`config.mk`:
```
export PLATFORM = ihp-sg13g2
export DESIGN_NAME = ysyx_23060072_lsu_stage
export DESIGN_NICKNAME = d
export VERILOG_FILES = /design/src/rtl/ysyx_23060072_lsu_stage.sv
export SDC_FILE = /design/constraint.sdc
export NUM_CORES = 1
export LEC_CHECK = 0
export BUFFER_PORTS_ARGS = -buffer_cell sg13g2_buf_2
export CORE_UTILIZATION = 40
export CTS_CLUSTER_DIAMETER = 200
export DETAILED_ROUTE_END_ITERATION = 8
export MAX_ROUTING_LAYER = Metal4
export PLACE_DENSITY = 0.62
export SLEW_MARGIN = 20
export SYNTH_ARGS = -nofsm -noshare
export SYNTH_HDL_FRONTEND = slang
export SYNTH_SLANG_ARGS = --single-unit
```
`constraint.sdc`:
```
create_clock -name clk -period 3.7 [get_ports clk]
set_input_delay 0.185 -clock clk [delete_from_list [all_inputs] [get_ports clk]]
set_output_delay 0.185 -clock clk [all_outputs]
set_load 0.005 [all_outputs]
```
`src/rtl/ysyx_23060072_lsu_stage.sv`:
```
// Load/store stage: passes ALU results straight to writeback, or runs one
// bus transaction (request, then response) per memory op and commits it.
module ysyx_23060072_lsu_stage (
    input  logic        clk,
    input  logic        rst,
    input  logic        ex_valid_i,
    output logic        ex_ready_o,
    input  logic        ex_wb_flag_i,
    input  logic [4:0]  ex_wb_addr_i,
    input  logic [31:0] ex_result_i,
    input  logic [31:0] ex_store_data_i,
    input  logic        ex_mem_ren_i,
    input  logic        ex_mem_wen_i,
    input  logic [1:0]  ex_mem_size_i,
    input  logic        ex_mem_unsigned_i,
    output logic        mem_req_valid_o,
    input  logic        mem_req_ready_i,
    output logic [31:0] mem_req_addr_o,
    output logic        mem_req_wen_o,
    output logic [31:0] mem_req_wdata_o,
    output logic [3:0]  mem_req_wstrb_o,
    input  logic        mem_rsp_valid_i,
    input  logic [31:0] mem_rsp_rdata_i,
    output logic        wb_flag_o,
    output logic [4:0]  wb_addr_o,
    output logic [31:0] wb_data_o,
    output logic        lsu_misalign_o
);

    typedef enum logic [1:0] {IDLE, REQ, WAIT} state_t;
    state_t state, state_nxt;

    logic        accept, is_mem, misalign, start_mem;
    logic [3:0]  wstrb_c;
    logic [31:0] wdata_c;

    logic [1:0]  lat_lo;
    logic [1:0]  lat_size;
    logic        lat_uns;
    logic [4:0]  lat_rd;
    logic        lat_flag;
    logic        lat_store;
    logic [31:0] lane;
    logic [31:0] load_data;

    assign ex_ready_o      = (state == IDLE);
    assign mem_req_valid_o = (state == REQ);

    assign accept    = ex_valid_i & ex_ready_o;
    assign is_mem    = ex_mem_ren_i | ex_mem_wen_i;
    assign misalign  = (ex_mem_size_i == 2'b11)
                     | ((ex_mem_size_i == 2'b01) & ex_result_i[0])
                     | ((ex_mem_size_i == 2'b10) & (ex_result_i[1:0] != 2'b00));
    assign start_mem = accept & is_mem & ~misalign;

    always_comb begin
        wstrb_c = 4'b1111;
        wdata_c = ex_store_data_i;
        case (ex_mem_size_i)
            2'b00: begin
                wstrb_c = 4'b0001 << ex_result_i[1:0];
                wdata_c = {4{ex_store_data_i[7:0]}};
            end
            2'b01: begin
                wstrb_c = ex_result_i[1] ? 4'b1100 : 4'b0011;
                wdata_c = {2{ex_store_data_i[15:0]}};
            end
            default: ;
        endcase
        if (!ex_mem_wen_i) wstrb_c = '0;
    end

    always_comb begin
        state_nxt = state;
        case (state)
            IDLE:    if (start_mem)       state_nxt = REQ;
            REQ:     if (mem_req_ready_i) state_nxt = WAIT;
            WAIT:    if (mem_rsp_valid_i) state_nxt = IDLE;
            default:                      state_nxt = IDLE;
        endcase
    end

    always_ff @(posedge clk or posedge rst) begin
        if (rst) state <= IDLE;
        else     state <= state_nxt;
    end

    // Response word is already word-aligned; shift the addressed lane down to bit 0.
    assign lane = mem_rsp_rdata_i >> {lat_lo, 3'b000};

    always_comb begin
        load_data = mem_rsp_rdata_i;
        case (lat_size)
            2'b00:   load_data = {{24{lane[7]  & ~lat_uns}}, lane[7:0]};
            2'b01:   load_data = {{16{lane[15] & ~lat_uns}}, lane[15:0]};
            default: ;
        endcase
    end

    always_ff @(posedge clk or posedge rst) begin
        if (rst) begin
            mem_req_addr_o  <= '0;
            mem_req_wen_o   <= 1'b0;
            mem_req_wdata_o <= '0;
            mem_req_wstrb_o <= '0;
            lat_lo          <= '0;
            lat_size        <= '0;
            lat_uns         <= 1'b0;
            lat_rd          <= '0;
            lat_flag        <= 1'b0;
            lat_store       <= 1'b0;
            wb_flag_o       <= 1'b0;
            wb_addr_o       <= '0;
            wb_data_o       <= '0;
            lsu_misalign_o  <= 1'b0;
        end else begin
            wb_flag_o      <= 1'b0;
            lsu_misalign_o <= 1'b0;
            if (accept && !is_mem) begin
                wb_flag_o <= ex_wb_flag_i & (ex_wb_addr_i != 5'd0);
                wb_addr_o <= ex_wb_addr_i;
                wb_data_o <= ex_result_i;
            end else if (accept && misalign) begin
                lsu_misalign_o <= 1'b1;
            end else if (start_mem) begin
                mem_req_addr_o  <= {ex_result_i[31:2], 2'b00};
                mem_req_wen_o   <= ex_mem_wen_i;
                mem_req_wdata_o <= wdata_c;
                mem_req_wstrb_o <= wstrb_c;
                lat_lo          <= ex_result_i[1:0];
                lat_size        <= ex_mem_size_i;
                lat_uns         <= ex_mem_unsigned_i;
                lat_rd          <= ex_wb_addr_i;
                lat_flag        <= ex_wb_flag_i;
                lat_store       <= ex_mem_wen_i;
            end
            if (state == WAIT && mem_rsp_valid_i) begin
                wb_flag_o <= lat_flag & ~lat_store & (lat_rd != 5'd0);
                wb_addr_o <= lat_rd;
                if (!lat_store) wb_data_o <= load_data;
            end
        end
    end

endmodule

```
==> results of run 1 <==
report_power, final:
part | total, mW | switching, mW | internal [mW]
logic | 1.28 | 0.549 | 0.732
registers | 2.68 | 0.224 | 2.45
clock network | 1.78 | 0.492 | 1.29
final cells by class:
cell class              instances  area [um^2]
clock buffers                  49         1500
clock inverters                 9         49.0
fillers                      1449        11800
inverters                      38          207
multi-input cells             372         4680
flip-flops and latches        119         5830
tie cells                       2         14.5
repair buffers                328         3070
flip-flops by register name, indices dropped and copies added, names as in the netlist, 2 cells and up:
name,count
mem_req_wdata_o,32
wb_data_o,32
mem_req_addr_o,30
lat_rd,5
wb_addr_o,5
mem_req_wstrb_o,4
lat_lo,2
lat_size,2
state,2
worst max-delay path: stages (launching register included):
cell and delay (ns):
dfrbpq_1 0.20, nor2_2 0.08, nand3b_1 0.15, nor2_1 0.34, buf_2 0.25, buf_4 0.15
buf_1 0.19, mux2_1 0.20
kinds of logic (layout without fill, tap and decap cells):
| logic type | after synthesis | after routing | synth area share |
|---|---|---|---|
| buffers and inverters | 91 | 424 | 0.0632 |
| flip-flops | 119 | 119 | 0.519 |
| other | 1 | 2 | 0.000646 |
| AO/OA/AOI/OAI | 127 | 127 | 0.119 |
| AND/OR/NAND/NOR | 126 | 126 | 0.106 |
| multiplexers | 119 | 119 | 0.192 |
worst min path at each step:
stage	endpoint	slack [ns]	cells after the start
floorplan	state[1]	0.27	1
global placement	wb_flag_o	0.30	2
detailed placement	mem_req_addr_o[13]	0.31	1
CTS	mem_req_addr_o[16]	0.0002	2
global route	mem_req_addr_o[14]	0.0001	2
finish	lat_uns	0.01	2
metal layers:
metal	GRT usage	vias up	share of wire
Metal5	-	-	0
Metal4	0.00583	0	0.035
Metal3	0.158	144	0.47
Metal2	0.221	2599	0.49
Metal1	-	2857	-
Yosys cell counts (2+ instances only):
library cell    n  share of area
dfrbpq_1      119           0.52
mux2_1        119           0.19
o21ai_1        51          0.041
inv_1          38          0.018
nand4_1        32          0.031
buf_1          30          0.019
a21oi_1        27          0.022
a221oi_1       21          0.027
a22oi_1        21          0.020
buf_2          14          0.011
nand2b_1       14          0.011
nand2_1        13         0.0084
nor2_1         13         0.0084
nor2b_1        13          0.011
and2_1         11         0.0089
nand3_1         7         0.0057
nor3_1          7         0.0057
a21o_1          6         0.0068
buf_4           6         0.0078
or2_1           5         0.0040
nand3b_1        4         0.0045
buf_8           3         0.0063
or3_1           2         0.0023
per-stage QoR:
stage	utilization	hold slack [ns]
finish	0.566	0.0142
global route	0.566	0.0000997
CTS	0.552	0.000157
detailed placement	0.490	0.309
global placement	0.490	0.304
floorplan	-	0.266
==> flow_summary.json, run 1 <==
{
  "final_hold_viol_count": 0,
  "period_minus_slack_ns": 1.69,
  "setup_violations": 0,
  "htree_num_levels": 5,
  "crit_path_end_kind": "register",
  "fin_tns_setup_ns": 0,
  "maxSlewViolCount": 0,
  "via_per_inst": 6.11,
  "reg2reg_depth": 7,
  "synth_area_um2": 11200,
  "total_leakage_power_nw": 861,
  "fmax_mhz": 593,
  "cap_violations": 0,
  "drt-metal2-wl_um": 14400,
  "clockBufferDepth": 3,
  "rsz0062_at_grt": "no",
  "port_buffers": 219,
  "via_count": 5600,
  "drtPass1Iterations": 5,
  "fp-row-count": 43,
  "ys.flop_type": "dfrbpq_1",
  "worst_slack_ns": 2.01,
  "numCtsBuffers": 49,
  "wl_metal3_um": 13900,
  "core_um2": 27200,
  "routed_wl_um": 29400,
  "synth_cells": 583,
  "final_layout_size_suffix_gt1_frac": 0.298,
  "clk_latency_ns": 0.37,
  "mostFrequentLayoutCell": "buf_2",
  "dp_slack_ns": 1.94,
  "reg2reg_to": "mem_req_wdata_o[4]",
  "grt_pass1_vias": 5986,
  "diodes": 0,
  "syn_to_final_growth_pct": 36.7,
  "overflow": 0,
  "antenna_found_initial": 0,
  "finalCritPeriodShare": 0.456,
  "drv_fanout": 1,
  "clock-sinks": 119,
  "gp_congestion": 0.731,
  "fin_cells": 917,
  "cts.repair.resized": 0,
  "boundaryPins": 222,
  "reg2reg_setup_slack_ns": 2.01,
  "fin_skew_ns": 0.0120,
  "cp.arrival_ns": 1.93,
  "cts-root-buf": "buf_8",
  "wl_per_cell_um": 32.0,
  "cts_tree": "done",
  "path_clk_slew_ns": 0.02,
  "grt_pass1_wl_um": 43700,
  "final_cell_mix": "220 x buf_2, 119 x mux2_1, 119 x dfrbpq_1",
  "hold_buffers": 8,
  "hpwlAfterDp_um": 23800,
  "cts_setup_buffers": 0,
  "die_w_um": 203,
  "fin_area_um2": 15400,
  "reg2reg_from": "state[1]",
  "tightest_slew_ns": 0.506,
  "hp-class": "in -> reg",
  "wl_metal4_um": 1030,
  "taps": 0,
  "synth_warnings": 1,
  "dieArea_um2": 41000,
  "drt_iter0_markers": 363,
  "crit_type": "reg -> reg",
  "ys_ff_latch": 119,
  "power_density_nw_per_um2": 374,
  "max_slew_margin": 0.798,
  "start_util": 0.414,
  "die_h_um": 203,
  "status": "finished with violations",
  "min_from": "ex_mem_unsigned_i",
  "yosysSeqAreaShare": 0.519,
  "fin_nets": 1022,
  "cp_data_required_time_ns": 3.95,
  "drc": 0,
  "grt.total_usage": 0.131,
  "ant_nets": 0,
  "critPathMaxFanout": 8,
  "cp-start-kind": "register",
  "peakVddDrop_uv": 5850,
  "power_mw": 5.74,
  "critPathCapture": "mem_req_wdata_o[4]",
  "ys_types": 30,
  "crit_path_start": "state[1]",
  "grt_max_degree": 17,
  "dp_cells": 828,
  "violations": "max-fanout violations",
  "dpl_cell_area_um2": 13300,
  "syn_area_per_cell_um2": 19.3
}
(Power assumes the default switching activity.)
==> inputs of run 2 (changes only) <==
--- a/config.mk
+++ b/config.mk
@@ -5,12 +5,13 @@
 export SDC_FILE = /design/constraint.sdc
 export NUM_CORES = 1
 export LEC_CHECK = 0
+export ABC_AREA = 1
 export BUFFER_PORTS_ARGS = -buffer_cell sg13g2_buf_2
 export CORE_UTILIZATION = 40
 export CTS_CLUSTER_DIAMETER = 200
 export DETAILED_ROUTE_END_ITERATION = 8
 export MAX_ROUTING_LAYER = Metal4
-export PLACE_DENSITY = 0.62
+export PLACE_DENSITY = 0.65
 export SLEW_MARGIN = 20
 export SYNTH_ARGS = -nofsm -noshare
 export SYNTH_HDL_FRONTEND = slang
==> constraint.sdc (replaced) <==
create_clock -name clk -period 1.5 [get_ports clk]
set_input_delay 0.075 -clock clk [delete_from_list [all_inputs] [get_ports clk]]
set_output_delay 0.075 -clock clk [all_outputs]
set_load 0.005 [all_outputs]
==> flow_summary.json, run 2 <==
{
  "critPathSlowestCell": "dlygate4sd3_1",
  "wl_metal4_um": 809,
  "fmax_mhz": 701,
  "diodes": 0,
  "clockBufferDepth": 3,
  "gp_congestion": 0.734,
  "drtPass1Iterations": 4,
  "cp-start-kind": "input pin",
  "slowest_delay_ns": 0.41,
  "cts_tree": "done",
  "ys_ff_latch": 119,
  "grt_max_degree": 17,
  "yosysTopAreaCell": "dfrbpq_1",
  "whs_path_depth": 4,
  "cp_data_required_time_ns": 1.74,
  "final_cell_mix": "230 x buf_2, 211 x nand2_1, 119 x dfrbpq_1",
  "fin_tns_setup_ns": 0,
  "hpwlAfterDp_um": 23700,
  "via_count": 6185,
  "final_hold_viol_count": 0,
  "crit_type": "in -> reg",
  "numCtsBuffers": 49,
  "power_density_nw_per_um2": 826,
  "max_slew_margin": 0.855,
  "via_per_inst": 5.43,
  "ys.flop_type": "dfrbpq_1",
  "cts-root-buf": "buf_8",
  "reg2reg_depth": 8,
  "regArea_um2": 5830,
  "postLayoutCoreUtil": 0.606,
  "syn_area_per_cell_um2": 15.4,
  "fillers": 1441,
  "fin_nets": 1245,
  "total_leakage_power_nw": 802,
  "synth_warnings": 1,
  "die_h_um": 202,
  "synth_area_leaders": "dfrbpq_1 52%, nand2_1 14%, o21ai_1 6.2%, mux2_1 4.4%, a21oi_1 3.8%",
  "grt_pass1_vias": 6630,
  "yosysSeqAreaShare": 0.521,
  "crit_path_start": "ex_mem_size_i[1]",
  "crit_path_end_kind": "register",
  "reg2reg_from": "state[0]",
  "min_from": "ex_mem_ren_i",
  "setup_violations": 0,
  "synth_area_um2": 11200,
  "grt_pass1_wl_um": 46500,
  "antenna_found_initial": 0,
  "rsz0062_at_grt": "no",
  "dpl_cell_area_um2": 13400,
  "drt-metal2-wl_um": 15500,
  "mostFrequentLayoutCell": "buf_2",
  "port_buffers": 219,
  "ys_types": 29,
  "status": "finished with violations",
  "clk_latency_ns": 0.38,
  "yosysMostFrequentCell": "nand2_1",
  "boundaryPins": 222,
  "drc": 0,
  "hp-class": "in -> reg",
  "cpMostUsedCell": "dlygate4sd3_1",
  "maxSlewViolCount": 0,
  "period_minus_slack_ns": 1.43,
  "path_clk_slew_ns": 0.02,
  "reg_top3": "mem_req_wdata_o (32), wb_data_o (32), mem_req_addr_o (30)",
  "critPathMaxFanout": 8,
  "cts_setup_buffers": 0,
  "tightest_slew_ns": 0.364,
  "cp.arrival_ns": 1.66,
  "htree_num_levels": 5,
  "ant_nets": 0,
  "multi_input_area_um2": 4520,
  "start_util": 0.413,
  "wl_per_cell_um": 27.0,
  "clock-sinks": 119,
  "cap_violations": 0,
  "finalCritPeriodShare": 0.951,
  "fin_area_um2": 16400,
  "synth_cells": 727,
  "routed_wl_um": 30800,
  "drt_iter0_markers": 363,
  "taps": 0,
  "syn_to_final_growth_pct": 46.5,
  "drv_fanout": 1,
  "final_layout_size_suffix_gt1_frac": 0.271,
  "overflow": 0,
  "crit_chain": "dlygate4sd3_1 > buf_2 > buf_1 > nor2_1 > a21oi_1 > dlygate4sd3_1 > o21ai_1",
  "peakVddDrop_uv": 21600,
  "wl_metal3_um": 14500,
  "die_w_um": 202,
  "core_um2": 27100,
  "grt.total_usage": 0.139,
  "dieArea_um2": 40900,
  "fp-row-count": 43,
  "synth_top_area_frac": 0.521,
  "netlist_top_cells_count": "211 x nand2_1, 119 x dfrbpq_1, 76 x o21ai_1, 55 x inv_1, 47 x a21oi_1",
  "fin_skew_ns": 0.0220,
  "violations": "max-fanout violations"
}
==> run 2: cell count changes after synthesis, moves of 21 or more <==
cell / before / now
mux2_1: 119 / 27
o21ai_1: 51 / 76
a221oi_1: 21 / 0
nand2_1: 13 / 211
nand4_1: 32 / 0
==> run 2: logic make-up after synthesis <==
group           after synthesis  share of synthesized area
compound gates              148                      0.126
buf+inv                     102                     0.0740
simple gates                330                      0.235
other cells                   1                   0.000649
flops                       119                      0.521
mux                          27                     0.0438
==> run 2: worst paths after layout <==
kind | slack (ns) | to
worst max register to register | 0.15 | wb_data_o[10]
worst max-delay path | 0.07 | mem_req_wdata_o[25]
worst min-delay path | 0.03 | lsu_misalign_o
max in group asynchronous | 0.95 | lat_size[0]
worst min register to register | 0.29 | mem_req_addr_o[19]
min in group asynchronous | 0.13 | mem_req_addr_o[9]
==> run 2: metal layers <==
layer | GRT usage | share of wire | vias up
Metal3 | 0.167 | 0.47 | 123
Metal2 | 0.242 | 0.50 | 2797
Metal5 | - | 0 | -
Metal1 | - | - | 3265
Metal4 | 0.00108 | 0.026 | 0
==> run 2: metrics by stage <==
step	power, mW	setup WS (ns)	hold slack, ns	instances
6_report	13.5	0.0733	0.0294	1140
5_1_grt	14.2	0.00253	0.0105	1140
4_1_cts	13.6	0.125	0.00399	1139
3_5_place_dp	9.01	0.158	0.247	994
3_3_place_gp	8.98	0.168	0.248	994
2_1_floorplan	7.58	0.174	0.156	728
==> run 2: critical path: cells and delay by family <==
kind	cells	cell delay (ns)
AO/OA/AOI/OAI	2	0.23
AND/OR/NAND/NOR	1	0.32
buffers and inverters	4	1.05
==> run 2: final cells by class <==
type | count | share of cell area
clock inverters | 9 | 0.00299
tie cells | 2 | 0.000885
repair buffers | 396 | 0.252
flip-flops and latches | 119 | 0.356
multi-input cells | 505 | 0.276
inverters | 60 | 0.0210
clock buffers | 49 | 0.0918
==> run 2: power breakdown <==
part / total (mW) / switching (mW) / internal (mW)
logic: 2.75 / 1.32 / 1.43
clock network: 4.42 / 1.25 / 3.17
registers: 6.37 / 0.458 / 5.91
total: 13.5 / 3.02 / 10.5
==> run 2: what timing repair did <==
action	4_1_cts	5_1_grt
hold buffers	87	1
gates resized for setup	0	0
endpoints found under the hold margin	111	1
==> inputs of run 3 (changes only) <==
--- a/config.mk
+++ b/config.mk
@@ -5,13 +5,14 @@
 export SDC_FILE = /design/constraint.sdc
 export NUM_CORES = 1
 export LEC_CHECK = 0
-export ABC_AREA = 1
 export BUFFER_PORTS_ARGS = -buffer_cell sg13g2_buf_2
-export CORE_UTILIZATION = 40
+export CELL_PAD_IN_SITES_DETAIL_PLACEMENT = 0
+export CELL_PAD_IN_SITES_GLOBAL_PLACEMENT = 1
+export CORE_UTILIZATION = 37
 export CTS_CLUSTER_DIAMETER = 200
 export DETAILED_ROUTE_END_ITERATION = 8
 export MAX_ROUTING_LAYER = Metal4
-export PLACE_DENSITY = 0.65
+export PLACE_DENSITY = 0.75
 export SLEW_MARGIN = 20
 export SYNTH_ARGS = -nofsm -noshare
 export SYNTH_HDL_FRONTEND = slang
==> flow_summary.json, run 3 (synthesized netlist as in run 1, its figures left out) <==
{
  "status": "finished with violations",
  "cpMostUsedCell": "buf_2",
  "grt_pass1_vias": 6413,
  "cp_data_required_time_ns": 1.73,
  "reg2reg_depth": 7,
  "switchingPower_mw": 3.27,
  "p_comb_frac": 0.233,
  "critPathSlowestCell": "dlygate4sd3_1",
  "crit_path_start": "ex_mem_wen_i",
  "via_per_inst": 6.10,
  "crit_family": "buffers and inverters",
  "fin_nets": 1101,
  "boundaryPins": 222,
  "reg2reg_setup_slack_ns": 0.11,
  "via_count": 6080,
  "total_leakage_power_nw": 969,
  "clock-sinks": 119,
  "drt_iter0_markers": 380,
  "crit_chain": "dlygate4sd3_1 > buf_2 > nor2_1 > buf_2 > and3_2 > buf_2 > nand3_1 > dlygate4sd3_1 > o21ai_1",
  "reg_top3": "mem_req_wdata_o (32), wb_data_o (32), mem_req_addr_o (30)",
  "power.share.clock": 0.307,
  "path_clk_slew_ns": 0.02,
  "grt_pass1_wl_um": 48500,
  "crit_path_end_kind": "register",
  "tightest_slew_ns": 0.542,
  "htree_num_levels": 5,
  "dieArea_um2": 43800,
  "path_buf_inv": 5,
  "cp.arrival_ns": 1.66,
  "grt_max_degree": 17,
  "drv_fanout": 1,
  "p_seq_frac": 0.460,
  "setup_violations": 0,
  "syn_to_final_growth_pct": 48.2,
  "cp-start-kind": "input pin",
  "routed_wl_um": 32400,
  "worst_slack_ns": 0.0686,
  "fin_area_um2": 16600,
  "port_buffers": 219,
  "period_minus_slack_ns": 1.43,
  "critPathCapture": "wb_flag_o",
  "max_slew_margin": 0.784,
  "drc": 0,
  "final_cell_mix": "231 x buf_2, 119 x mux2_1, 119 x dfrbpq_1",
  "power_density_nw_per_um2": 867,
  "slowest_delay_ns": 0.40,
  "fin_skew_ns": 0.00746,
  "critPathMaxFanout": 6,
  "gp_congestion": 0.764,
  "reg2reg_to": "wb_data_o[27]",
  "dpl_cell_area_um2": 13400,
  "crit_type": "in -> reg",
  "die_w_um": 209,
  "grt.total_usage": 0.134,
  "dp_slack_ns": 0.125,
  "maxSlewViolCount": 0,
  "drtPass1Iterations": 5,
  "reg2reg_from": "state[1]",
  "fillers": 1507,
  "fmax_mhz": 699,
  "cap_violations": 0,
  "cts_setup_buffers": 0,
  "antenna_found_initial": 0,
  "hpwlAfterDp_um": 24300,
  "hp-class": "in -> reg",
  "start_util": 0.380,
  "cts-root-buf": "buf_8",
  "taps": 0,
  "final_hold_viol_count": 0,
  "fp-row-count": 45,
  "cp.depth": 9,
  "overflow": 0,
  "ant_nets": 0,
  "sw_frac_of_total": 0.227,
  "fin_tns_setup_ns": 0,
  "rsz0062_at_grt": "no",
  "diodes": 0,
  "numCtsBuffers": 49,
  "finalCritPeriodShare": 0.954,
  "p_int_mw": 11.1,
  "clk_latency_ns": 0.37,
  "core_um2": 29600,
  "clockBufferDepth": 3,
  "peakVddDrop_uv": 12100,
  "final_layout_size_suffix_gt1_frac": 0.291,
  "wl_per_cell_um": 32.5,
  "mostFrequentLayoutCell": "buf_2",
  "cts_tree": "done",
  "violations": "max-fanout violations",
  "die_h_um": 209
}
run 3: cell count changes in the layout (fill, tap and decap cells not counted), moves of 6 or more:
cell	change
nor2_1	-9
a22oi_1	+6
nand3_1	-20
o21ai_1	-25
nand2_2	-12
dlygate4sd3_1	+14
a221oi_1	+21
inv_1	-17
a21oi_1	-20
nand2_1	-198
and2_1	+8
nand4_1	+32
nor2b_1	-16
mux2_1	+92
run 3: cell type report:
cell class,count,area [um^2],share of cell area
tie cells,2,14.5,0.000872
multi-input cells,372,4680,0.281
inverters,38,209,0.0125
flip-flops and latches,119,5830,0.350
clock buffers,49,1500,0.0904
clock inverters,9,49.0,0.00294
repair buffers,407,4350,0.262
run 3: stage by stage:
stage	instances	power (mW)	hold slack, ns	utilization
global route	996	15.0	0.0000413	0.563
detailed placement	836	9.81	0.241	0.454
finish	996	14.4	0.0182	0.563
floorplan	584	8.16	0.156	-
CTS	995	14.4	0.0000754	0.562
global placement	836	9.72	0.247	0.454
run 3: power groups by stage:
stage	Clock, mW	Sequential, mW	Combinational [mW]
2_1_floorplan	0	6.47	1.70
3_3_place_gp	0	6.61	3.10
3_5_place_dp	0	6.64	3.16
4_1_cts	4.45	6.63	3.34
5_1_grt	4.63	6.74	3.66
6_report	4.43	6.63	3.36
run 3: worst min path at each step:
stage               cells after the start                start                   to  slack (ns)
floorplan                               1      mem_rsp_valid_i             state[1]        0.16
global placement                        2      mem_rsp_valid_i             state[1]        0.25
detailed placement                      2      mem_rsp_valid_i             state[1]        0.24
CTS                                     3  ex_store_data_i[13]  mem_req_wdata_o[13]     0.00008
global route                            3  ex_store_data_i[13]  mem_req_wdata_o[13]     0.00004
finish                                  3  ex_store_data_i[13]  mem_req_wdata_o[13]        0.02
run 3: worst register-to-register path, stage by stage, from the launching register on:
cell and delay [ns]:
dfrbpq_1 0.20, nor2_2 0.13, buf_2 0.17, buf_1 0.20, buf_1 0.22, nand4_1 0.16, o21ai_1 0.09, a22oi_1 0.09
run 3: metal layers:
layer / wire length (um) / GRT usage / up-vias
Metal3: 14900 / 0.157 / 155
Metal1: - / - / 3019
Metal2: 16600 / 0.238 / 2906
Metal4: 878 / 0.000502 / 0
Metal5: 0 / - / -
run 3: repair_timing:
| item | CTS | global route |
|---|---|---|
| gates resized for setup | 0 | 5 |
| endpoints found under the hold margin | 108 | 1 |
| setup endpoints to repair | 0 | 6 |
| hold buffers | 101 | 1 |
